`src/rtl/pc_unit.sv`:
```
// Program-counter unit: increment, absolute load, relative branch with page fix-up, return stack.
// Latency: 1 cycle per command; a page-crossing BRANCH takes 2 cycles (IDLE -> FIXUP -> IDLE).
// Backpressure: i_ce low freezes all state; commands presented during FIXUP are ignored (o_busy high).
module pc_unit #(
  parameter int ADDR_WIDTH  = 16,
  parameter int PAGE_BITS   = 8,
  parameter int STACK_DEPTH = 4,
  parameter logic [ADDR_WIDTH-1:0] RESET_PC = 16'hFFFC
) (
  input  logic                  i_clk,
  input  logic                  i_reset_n,
  input  logic                  i_ce,
  input  logic [2:0]            i_cmd,
  input  logic [ADDR_WIDTH-1:0] i_addr,
  input  logic [PAGE_BITS-1:0]  i_offset,
  output logic [ADDR_WIDTH-1:0] o_pc,
  output logic                  o_busy,
  output logic                  o_page_cross,
  output logic                  o_stack_full,
  output logic                  o_stack_empty,
  output logic                  o_stack_err
);

  localparam int HI_BITS = ADDR_WIDTH - PAGE_BITS;
  localparam int PTR_W   = $clog2(STACK_DEPTH);
  localparam int CNT_W   = PTR_W + 1;

  localparam logic [2:0] CMD_HOLD   = 3'd0;
  localparam logic [2:0] CMD_INC    = 3'd1;
  localparam logic [2:0] CMD_LOAD   = 3'd2;
  localparam logic [2:0] CMD_BRANCH = 3'd3;
  localparam logic [2:0] CMD_CALL   = 3'd4;
  localparam logic [2:0] CMD_RET    = 3'd5;

  localparam logic [ADDR_WIDTH-1:0] PC_ONE  = 1;
  localparam logic [HI_BITS-1:0]    HI_ONE  = 1;
  localparam logic [CNT_W-1:0]      CNT_ONE = 1;
  localparam logic [CNT_W-1:0]      CNT_MAX = CNT_W'(STACK_DEPTH);

  typedef enum logic {IDLE, FIXUP} state_t;

  state_t                  state;
  logic                    fix_fwd;
  logic [CNT_W-1:0]        cnt;
  logic [ADDR_WIDTH-1:0]   stack_mem [STACK_DEPTH];

  logic [HI_BITS-1:0]      pch;
  logic [PAGE_BITS-1:0]    pcl;
  logic [ADDR_WIDTH-1:0]   pc_inc;
  logic [PAGE_BITS:0]      br_sum;
  logic [CNT_W-1:0]        cnt_m1;
  logic [PTR_W-1:0]        push_idx;
  logic [PTR_W-1:0]        pop_idx;

  // PC field split, increment, branch sum and stack pointers derived from registered state.
  always_comb begin
    pch      = o_pc[ADDR_WIDTH-1:PAGE_BITS];
    pcl      = o_pc[PAGE_BITS-1:0];
    pc_inc   = o_pc + PC_ONE;
    // In-page PCL zero-extended plus sign-extended offset; bit PAGE_BITS set means the
    // result left the current page (overflow for forward, underflow for backward).
    br_sum   = {1'b0, pcl} + {i_offset[PAGE_BITS-1], i_offset};
    cnt_m1   = cnt - CNT_ONE;
    push_idx = cnt[PTR_W-1:0];
    pop_idx  = cnt_m1[PTR_W-1:0];
  end

  assign o_stack_full  = (cnt == CNT_MAX);
  assign o_stack_empty = (cnt == '0);

  // Control FSM, PC register, stack count and one-cycle status pulses (phi2: falling edge).
  always_ff @(negedge i_clk) begin
    if (!i_reset_n) begin
      state        <= IDLE;
      fix_fwd      <= 1'b0;
      o_pc         <= RESET_PC;
      o_busy       <= 1'b0;
      o_page_cross <= 1'b0;
      o_stack_err  <= 1'b0;
      cnt          <= '0;
    end else if (i_ce) begin
      o_page_cross <= 1'b0;
      o_stack_err  <= 1'b0;
      if (state == FIXUP) begin
        // Second branch cycle: only PCH moves; the command input is ignored.
        o_pc[ADDR_WIDTH-1:PAGE_BITS] <= fix_fwd ? (pch + HI_ONE) : (pch - HI_ONE);
        state  <= IDLE;
        o_busy <= 1'b0;
      end else begin
        case (i_cmd)
          CMD_HOLD: ;
          CMD_INC:  o_pc <= pc_inc;
          CMD_LOAD: o_pc <= i_addr;
          CMD_BRANCH: begin
            o_pc[PAGE_BITS-1:0] <= br_sum[PAGE_BITS-1:0];
            if (br_sum[PAGE_BITS]) begin
              state        <= FIXUP;
              o_busy       <= 1'b1;
              o_page_cross <= 1'b1;
              fix_fwd      <= ~i_offset[PAGE_BITS-1];
            end
          end
          CMD_CALL: begin
            o_pc <= i_addr;
            if (o_stack_full) o_stack_err <= 1'b1;
            else              cnt         <= cnt + CNT_ONE;
          end
          CMD_RET: begin
            if (o_stack_empty) begin
              o_stack_err <= 1'b1;
            end else begin
              o_pc <= stack_mem[pop_idx];
              cnt  <= cnt_m1;
            end
          end
          default: ;
        endcase
      end
    end
  end

  // Return-address storage; contents need no reset since the count gates every read.
  always_ff @(negedge i_clk) begin
    if (i_reset_n && i_ce && state == IDLE && i_cmd == CMD_CALL && !o_stack_full)
      stack_mem[push_idx] <= pc_inc;
  end

endmodule

```
`config.mk`:
```
export PLATFORM = ihp-sg13g2
export DESIGN_NAME = pc_unit
export DESIGN_NICKNAME = d
export VERILOG_FILES = /design/src/rtl/pc_unit.sv
export SDC_FILE = /design/constraint.sdc
export NUM_CORES = 1
export LEC_CHECK = 0
export BUFFER_PORTS_ARGS = -buffer_cell sg13g2_buf_2
export CORE_UTILIZATION = 25
export CTS_CLUSTER_SIZE = 8
export DETAILED_ROUTE_END_ITERATION = 12
export PLACE_DENSITY = 0.49
export SLEW_MARGIN = 5
export SYNTH_ARGS = -nofsm -noshare
export SYNTH_HDL_FRONTEND = slang
export SYNTH_SLANG_ARGS = --single-unit
```
`constraint.sdc`:
```
create_clock -name i_clk -period 2.65 [get_ports i_clk]
set_clock_uncertainty 0.15 [all_clocks]
set_input_delay 0.1325 -clock i_clk [delete_from_list [all_inputs] [get_ports i_clk]]
set_output_delay 0.1325 -clock i_clk [all_outputs]
set_load 0.01 [all_outputs]
```
==> impl_metrics.yaml, run 1 <==
clock_tree:
  cts_tree: "built"
  clk_latency_ns: 0.32
  clock-sinks: 87
  clkTransAtPathRegs_ns: 0.02
  cts_buffers: 17
  htree_levels: 4
  cts-root-buf: "buf_8"
  clockBufferDepth: 2
timing:
  setup_viol: 0
  worst_pin_slew_ns: 0.390
  timing_hold_violations_final: 0
  rsz0062_at_grt: "false"
  finalSetupTns_ns: 0
  drv_fanout: 1
  hold-worst-slack_ns: 0.146
  final_max_slew_viol_count: 0
  layout_setup_ws_ns: 0.0979
  max-slew-margin-rel: 0.845
run:
  cap_viol_max_count: 0
grt:
  grt-ovfl-total: 0
  grt_pass1_wl_um: 33900
  track_usage: 0.0549
  grt_max_degree: 17
  antenna_found_initial: 0
  grt_pass1_vias: 5214
synthesis:
  synth_most_common_cell: "nor2_1"
  synth_seq_cells: 87
  yosysTopAreaCell: "dfrbpq_1"
  yosys.area.top_type_share: 0.444
  yosysWarnings: 1
  synthTopCellsByCount: "92 x nor2_1, 87 x dfrbpq_1, 80 x a21oi_1, 44 x o21ai_1, 34 x nand2_1"
  synthTopCellsByArea: "dfrbpq_1 44%, a21oi_1 7.6%, nor2_1 6.9%, mux4_1 6.3%, o21ai_1 4.2%"
  synth_cell_types: 36
  synth_flop_cell: "dfrbpq_1"
  syn_avg_cell_area_sq_um: 16.0
  seq_area_frac_synth: 0.444
  syn_area_sq_um: 9610
  syn_inst: 602
detailed_routing:
  wire_per_inst_um: 23.5
  wl_um: 21500
  drtAntennaViolNets: 0
  vias: 5064
  drc: 0
  drtIter0Drc: 240
  via_per_inst: 5.53
  drtPass1Iterations: 4
worst_setup_path:
  cp_top_family: "compound AO/OA/AOI/OAI gates"
  criticalPathCategory: "in2reg"
  start_kind: "primary input"
  cp.required_ns: 1.36
  arrival_ns: 1.26
  cpMaxStageDelayCell: "o21ai_1"
  cp_cell_sequence: "buf_2 > a22oi_1 > o21ai_1 > buf_2 > buf_1 > a21oi_2 > o21ai_1 > buf_2 > nand2b_1 > a221oi_1 > o21ai_1"
  endpoint_kind: "flip-flop"
  path_buf_inv: 4
  cpPeakStageDelay_ns: 0.15
  path_max_fanout: 4
place:
  place_hpwl_um: 16800
  portBuffers: 50
  dp_slack_ns: -0.241
  gp_congestion: 0.469
floorplan:
  rows: 51
  die_w_um: 231
  n_tap_cell: 0
  start_util: 0.255
  ios: 51
  die_y_um: 231
  die_area_sq_um: 53400
  core_area_sq_um: 37700
cells_and_area:
  diodes: 0
  area_growth_pct: 31.2
  drive_above_1_share: 0.124
  final_nets: 939
  final_util: 0.335
hold_path:
  hp-class: "reg2reg"
power_and_ir_drop:
  leakage_nw: 1620
  power_density_nw_per_um2: 318
  vdd_drop_max_v: 0.00334
run_status:
  violations: "max-fanout violations"
  outcome: "finished, violations left"
[state kept, by name, indices dropped and copies added (netlist names)]
name	cells
fix_fwd	1
state	1
o_stack_err	1
stack_mem	64
o_busy	1
o_pc	16
cnt	3
[layer usage]
layer   vias to the layer above  wire (um)  GRT usage
Metal1                     2750          -          -
Metal2                     2227      11200      0.132
Metal3                       87       9590     0.0901
Metal4                        0        711    0.00186
Metal5                        -          0          0
[worst min-delay path, stage by stage (launching register included)]
cell and delay, ns:
dfrbpq_1 0.17, nand3_1 0.04, nand2_1 0.05
[path summary, 6_finish.rpt]
kind | start | end | slack [ns] | depth (start not counted)
setup / recovery | i_offset[1] | o_pc[4] | 0.1 | 11
hold / removal | o_busy | o_busy | 0.15 | 2
setup reg to reg | o_pc[3] | o_pc[10] | 0.79 | 7
hold reg to reg | o_busy | o_busy | 0.15 | 2
[through the flow]
step | std cells | area (sq um) | total power [mW]
final | 916 | 12600 | 4.01
after CTS | 915 | 12600 | 4.03
after global placement | 803 | 11300 | 2.52
after detailed placement | 803 | 11300 | 2.53
after global routing | 916 | 12600 | 4.22
after floorplan | 688 | 10200 | 2.38
[kinds of logic after synthesis]
family | count (synthesis) | synth area share
simple gates | 207 | 0.181
compound gates | 175 | 0.184
flops | 87 | 0.444
buf+inv | 76 | 0.0631
xor+xnor | 29 | 0.0438
mux | 27 | 0.0842
other cells | 1 | 0.000755
[final cells by class]
cell class,count,area [sq um]
tie,87,631
sequential,87,4260
inverter,26,147
fill,2527,25100
clock inverter,96,523
clock buffer,17,749
timing repair buffer,165,1550
multi-input combinational,438,4740
[where the power goes]
group	internal, mW	switching, mW
registers	1.91	0.0582
clock network	1.02	0.614
logic	0.174	0.226
[cell usage in the layout, fill, tap and decap left out]
cell type / instances
nor3_2: 3
tiehi: 87
buf_4: 9
nand4_1: 5
a21o_1: 5
o21ai_1: 44
a21oi_1: 80
dfrbpq_1: 86
xnor2_1: 23
mux4_1: 16
buf_2: 68
and4_1: 2
a21oi_2: 2
nand2b_1: 9
nand3_1: 15
xor2_1: 6
and2_1: 8
and3_1: 5
inv_4: 1
nor2b_1: 8
nor2_1: 92
a22oi_1: 25
nor2_2: 1
inv_1: 121
dfrbpq_2: 1
or2_1: 6
nor4_1: 4
buf_16: 16
buf_1: 78
mux2_1: 11
buf_8: 11
nand2_1: 34
a221oi_1: 19
nor3_1: 10
nor4_2: 1
nand3b_1: 3
or3_2: 1
[repair_timing]
| item | CTS | global route |
|---|---|---|
| gates resized for setup | 1 | 1 |
| setup endpoints to repair | 1 | 3 |
| hold buffers | 0 | 0 |
| pin swaps | 0 | 1 |
| setup buffers | 0 | 1 |
Note: power is estimated with default switching activity, not from simulation.
==> run 2: changes to the inputs <==
- REMOVE_ABC_BUFFERS: unset -> 1
==> run 2 against run 1 <==
The flow still finishes with violations (max-fanout violations). Sequential power hardly changed. Routed wire length increased by 1.7%. Sequential share of layout area decreased by 0.36 points. Final area increased by 1.0%. Core utilization up 0.35 points. Die area unchanged. Critical path type unchanged. Critical endpoint is now o_pc[6]. Largest cell class unchanged. Highest routed layer unchanged.
==> impl_metrics.yaml, run 2 (synthesis results as in run 1) <==
run_status:
  outcome: "finished, violations left"
  violations: "max-fanout violations"
worst_setup_path:
  path_max_fanout: 3
  cp_top_family: "compound AO/OA/AOI/OAI gates"
  r2r_start: "cnt[0]"
  start_kind: "primary input"
  reg2regPathDepth: 8
  criticalPathCategory: "in2reg"
  path_buf_inv: 2
  crit_start: "i_offset[1]"
  cpMaxStageDelayCell: "o21ai_1"
  cp_cell_sequence: "buf_2 > a22oi_1 > o21ai_1 > buf_1 > nand2_1 > a221oi_1 > xnor2_1 > a21o_1 > a22oi_1"
  regToRegEndpoint: "o_pc[1]"
  endpoint_kind: "flip-flop"
  cp.required_ns: 1.36
  crit_top_cell: "a22oi_1"
  r2r_setup_slack_ns: 0.67
  arrival_ns: 1.23
  cpPeakStageDelay_ns: 0.19
place:
  gp_congestion: 0.471
  portBuffers: 50
  dp_slack_ns: -0.185
  place_hpwl_um: 16900
  place_inst: 813
cells_and_area:
  final_nets: 948
  diodes: 0
  layout.cells.most_common_list: "121 x inv_1, 91 x nor2_1, 87 x dfrbpq_1, 87 x tiehi, 87 x buf_1"
  area_growth_pct: 32.5
  mostFrequentLayoutCell: "inv_1"
  largest_registers: "stack_mem (64), o_pc (16), cnt (3)"
  largest-register: "stack_mem"
  finalNonFillerCells: 925
  drive_above_1_share: 0.123
  final_util: 0.338
  nFillCells: 2506
  largest_register_ffs: 64
power_and_ir_drop:
  vdd_drop_max_v: 0.00751
  comb_power_share: 0.103
  power_switching_uw: 910
  power_frac_clock: 0.408
  leakage_nw: 1610
  p_total_mw: 4.02
  power_density_nw_per_um2: 316
  netSwitchingFraction: 0.226
  p_seq_frac: 0.490
  p_int_mw: 3.11
detailed_routing:
  wl_um: 21900
  drtAntennaViolNets: 0
  vias: 5063
  drtPass1Iterations: 4
  wire_per_inst_um: 23.7
  via_per_inst: 5.47
  drtIter0Drc: 254
  drc: 0
grt:
  grt_max_degree: 17
  track_usage: 0.0560
  antenna_found_initial: 0
  grt_pass1_vias: 5263
  grt_pass1_wl_um: 34800
  grt-ovfl-total: 0
timing:
  drv_fanout: 1
  timing_hold_violations_final: 0
  setup_viol: 0
  worst_pin_slew_ns: 0.333
  max-slew-margin-rel: 0.867
  layout_setup_ws_ns: 0.130
  rsz0062_at_grt: "false"
  final_max_slew_viol_count: 0
clock_tree:
  clock-sinks: 87
  cts_hold_buf: 0
  cts_buffers: 17
  cts_tree: "built"
  postCtsSetupRepairBufs: 0
  clockBufferDepth: 2
  clkTransAtPathRegs_ns: 0.02
  clk_latency_ns: 0.31
  post_cts_resized: 0
  htree_levels: 4
  cts-root-buf: "buf_8"
hold_path:
  hp-start: "o_busy"
  hold_end: "o_busy"
  holdPathStages: 2
  hp-class: "reg2reg"
floorplan:
  die_area_sq_um: 53400
  core_area_sq_um: 37700
  die_w_um: 231
  ios: 51
  start_util: 0.255
  n_tap_cell: 0
  die_y_um: 231
  rows: 51
run:
  cap_viol_max_count: 0
==> run 2: changes by cell type in the layout (fill, tap and decap cells not counted), sizes merged <==
cell | previous run | this run
buf | 182 | 191
==> run 2: layout make-up <==
class / count / area [sq um] / area share
Timing Repair Buffer: 174 / 1680 / 0.132
Clock inverter: 96 / 523 / 0.0410
Multi-Input combinational cell: 438 / 4750 / 0.373
Inverter: 26 / 143 / 0.0113
Clock buffer: 17 / 749 / 0.0588
Sequential cell: 87 / 4260 / 0.335
Tie cell: 87 / 631 / 0.0496
==> run 2: worst max path at each step <==
| stage | endpoint | depth (start not counted) |
|---|---|---|
| floorplan | stack_mem[2][0] | 4 |
| global placement | o_pc[7] | 10 |
| detailed placement | o_pc[6] | 9 |
| CTS | o_stack_empty | 2 |
| global route | o_stack_full | 3 |
| finish | o_pc[6] | 9 |
==> run 2: metrics by stage <==
stage | TNS, ns | hold slack, ns | area, sq um
detailed placement | -3.13 | 0.143 | 11500
floorplan | -24.11 | 0.131 | 9780
CTS | 0 | 0.152 | 12700
global route | 0 | 0.163 | 12700
finish | 0 | 0.149 | 12700
global placement | -2.19 | 0.141 | 11500
==> run 2: tightest hold or removal path, cell delays in order (launching register included) <==
cell      delay (ns)
dfrbpq_1        0.17
nand3_1         0.04
nand2_1         0.05
==> run 2: layer usage <==
layer / wire length (um) / global-route usage / vias up
Metal1: - / - / 2771
Metal2: 11800 / 0.138 / 2239
Metal3: 9670 / 0.0907 / 53
Metal4: 353 / 0.000243 / 0
Metal5: 0 / 0 / -
==> run 2: power by group through the flow <==
stage | registers (mW) | clock network, mW | logic, mW
6_report | 1.97 | 1.64 | 0.414
3_5_place_dp | 1.98 | 0.142 | 0.412
2_1_floorplan | 1.98 | 0.142 | 0.234
5_1_grt | 1.98 | 1.79 | 0.467
3_3_place_gp | 1.98 | 0.142 | 0.411
4_1_cts | 1.97 | 1.65 | 0.415
==> run 3: changes to the inputs <==
- MAX_ROUTING_LAYER: unset -> Metal4
- REMOVE_ABC_BUFFERS: 1 -> unset
==> run 3 against run 2 <==
The flow still finishes with violations (max-fanout violations). Sequential share of layout area grew 0.36 points. Largest power group unchanged. Worst setup slack lost 0.038 ns. Count of clock-buffer cells in the layout is the same. Largest cell class unchanged. Sequential power is essentially flat. Global-route usage grew 2.0 points. Critical endpoint is now o_pc[4]. Cell count shrank 0.97%. Total power shrank 0.41%. First-iteration DRC count shrank 15%. Final area shrank 1.0%.
==> impl_metrics.yaml, run 3 (synthesis results as in run 1) <==
run_status:
  outcome: "finished, violations left"
  violations: "max-fanout violations"
run:
  cap_viol_max_count: 0
floorplan:
  die_area_sq_um: 53400
  die_y_um: 231
  core_area_sq_um: 37700
  n_tap_cell: 0
  rows: 51
  die_w_um: 231
  start_util: 0.255
  ios: 51
clock_tree:
  htree_levels: 4
  clk_latency_ns: 0.32
  cts-root-buf: "buf_8"
  clock-sinks: 87
  cts_tree: "built"
  cts_buffers: 17
  clkTransAtPathRegs_ns: 0.02
  clockBufferDepth: 2
power_and_ir_drop:
  leakage_nw: 1620
  vdd_drop_max_v: 0.00335
  power_density_nw_per_um2: 318
  netSwitchingFraction: 0.225
  p_seq_frac: 0.492
  power_frac_clock: 0.408
  comb_power_share: 0.100
  power_switching_uw: 900
  p_int_mw: 3.11
place:
  placed_area_sq_um: 11300
  place_hpwl_um: 16800
  dp_slack_ns: -0.241
  portBuffers: 50
  gp_congestion: 0.576
timing:
  worst_pin_slew_ns: 0.386
  setup_viol: 0
  timing_hold_violations_final: 0
  max-slew-margin-rel: 0.846
  drv_fanout: 1
  rsz0062_at_grt: "false"
  final_max_slew_viol_count: 0
  layout_setup_ws_ns: 0.0923
detailed_routing:
  wl_um: 21600
  drc: 0
  wl_metal2_um: 11300
  drtAntennaViolNets: 0
  vias: 5042
  wire_per_inst_um: 23.6
  drtIter0Drc: 216
  drtPass1Iterations: 5
  via_per_inst: 5.50
  wl_metal3_um: 9570
  wl_metal4_um: 748
grt:
  gr-max-usage-layer: "Metal2"
  grt_pass1_wl_um: 34000
  grt_pass1_vias: 5226
  track_usage: 0.0761
  antenna_found_initial: 0
  use_metal2: 0.133
  grtUsagemetal3: 0.0898
  grt_use_metal4: 0.00186
  grt-ovfl-total: 0
  grt_max_degree: 17
hold_path:
  hp-start: "o_busy"
  hp-class: "reg2reg"
  holdPathStages: 2
  hold_end: "o_busy"
cells_and_area:
  fin_area_sq_um: 12600
  mostFrequentLayoutCell: "inv_1"
  largest-register: "stack_mem"
  layout.cells.most_common_list: "121 x inv_1, 92 x nor2_1, 87 x tiehi"
  largest_registers: "stack_mem (64), o_pc (16), cnt (3)"
  largest_register_ffs: 64
  area_growth_pct: 31.2
  diodes: 0
  final_util: 0.335
  final_nets: 939
  drive_above_1_share: 0.124
worst_setup_path:
  regToRegEndpoint: "o_pc[10]"
  cp.required_ns: 1.36
  arrival_ns: 1.27
  criticalPathCategory: "in2reg"
  r2r_start: "o_pc[3]"
  reg2regPathDepth: 7
  start_kind: "primary input"
  r2r_setup_slack_ns: 0.76
  endpoint_kind: "flip-flop"
  path_max_fanout: 4
## run 3: area by class of cell
| cell class | count | area [sq um] |
|---|---|---|
| fill | 2527 | 25100 |
| tie | 87 | 631 |
| sequential | 87 | 4260 |
| clock buffer | 17 | 749 |
| timing repair buffer | 165 | 1550 |
| inverter | 26 | 147 |
| clock inverter | 96 | 523 |
| multi-input combinational | 438 | 4740 |
## run 3: power by group through the flow
stage | logic (mW) | clock network (mW) | registers (mW)
after floorplan | 0.280 | 0.142 | 1.96
after global routing | 0.454 | 1.79 | 1.98
after global placement | 0.399 | 0.142 | 1.98
after CTS | 0.403 | 1.65 | 1.97
after detailed placement | 0.400 | 0.142 | 1.98
final | 0.401 | 1.63 | 1.97
## run 3: worst max-delay path, stage by stage
cell and delay, ns:
buf_2 0.06, a22oi_1 0.09, o21ai_1 0.15, buf_2 0.12
buf_1 0.10, a21oi_2 0.10, o21ai_1 0.14, buf_2 0.12
nand2b_1 0.06, a221oi_1 0.14, o21ai_1 0.06
## run 3: worst max-delay path by stage
stage           startpoint      endpoint  slack, ns  cells after the start
2_1_floorplan  i_offset[1]       o_pc[6]     -0.002                      7
3_3_place_gp   i_offset[1]       o_pc[5]      -0.22                     10
3_5_place_dp   i_offset[1]       o_pc[5]      -0.24                     10
4_1_cts             cnt[0]  o_stack_full       0.09                      3
5_1_grt        i_offset[1]       o_pc[6]      0.009                     10
6_report       i_offset[1]       o_pc[4]       0.09                     11
## run 3: metal layers
layer / share of wire / vias up
Metal2: 0.52 / 2203
Metal4: 0.035 / 0
Metal1: - / 2748
Metal3: 0.44 / 91
Metal5: 0 / -
## run 3: what timing repair did
action	CTS	global route
resized for setup	1	1
pin swaps	0	1
hold buffers	0	0
endpoints found under the setup margin	1	3
setup buffers	0	1
## run 3: per-stage QoR
step	hold slack, ns	power (mW)	std cells	setup TNS, ns
floorplan	0.131	2.38	688	-0.00162
global placement	0.142	2.52	803	-2.09
detailed placement	0.144	2.53	803	-2.58
CTS	0.154	4.03	915	0
global route	0.163	4.22	916	0
finish	0.147	4.01	916	0
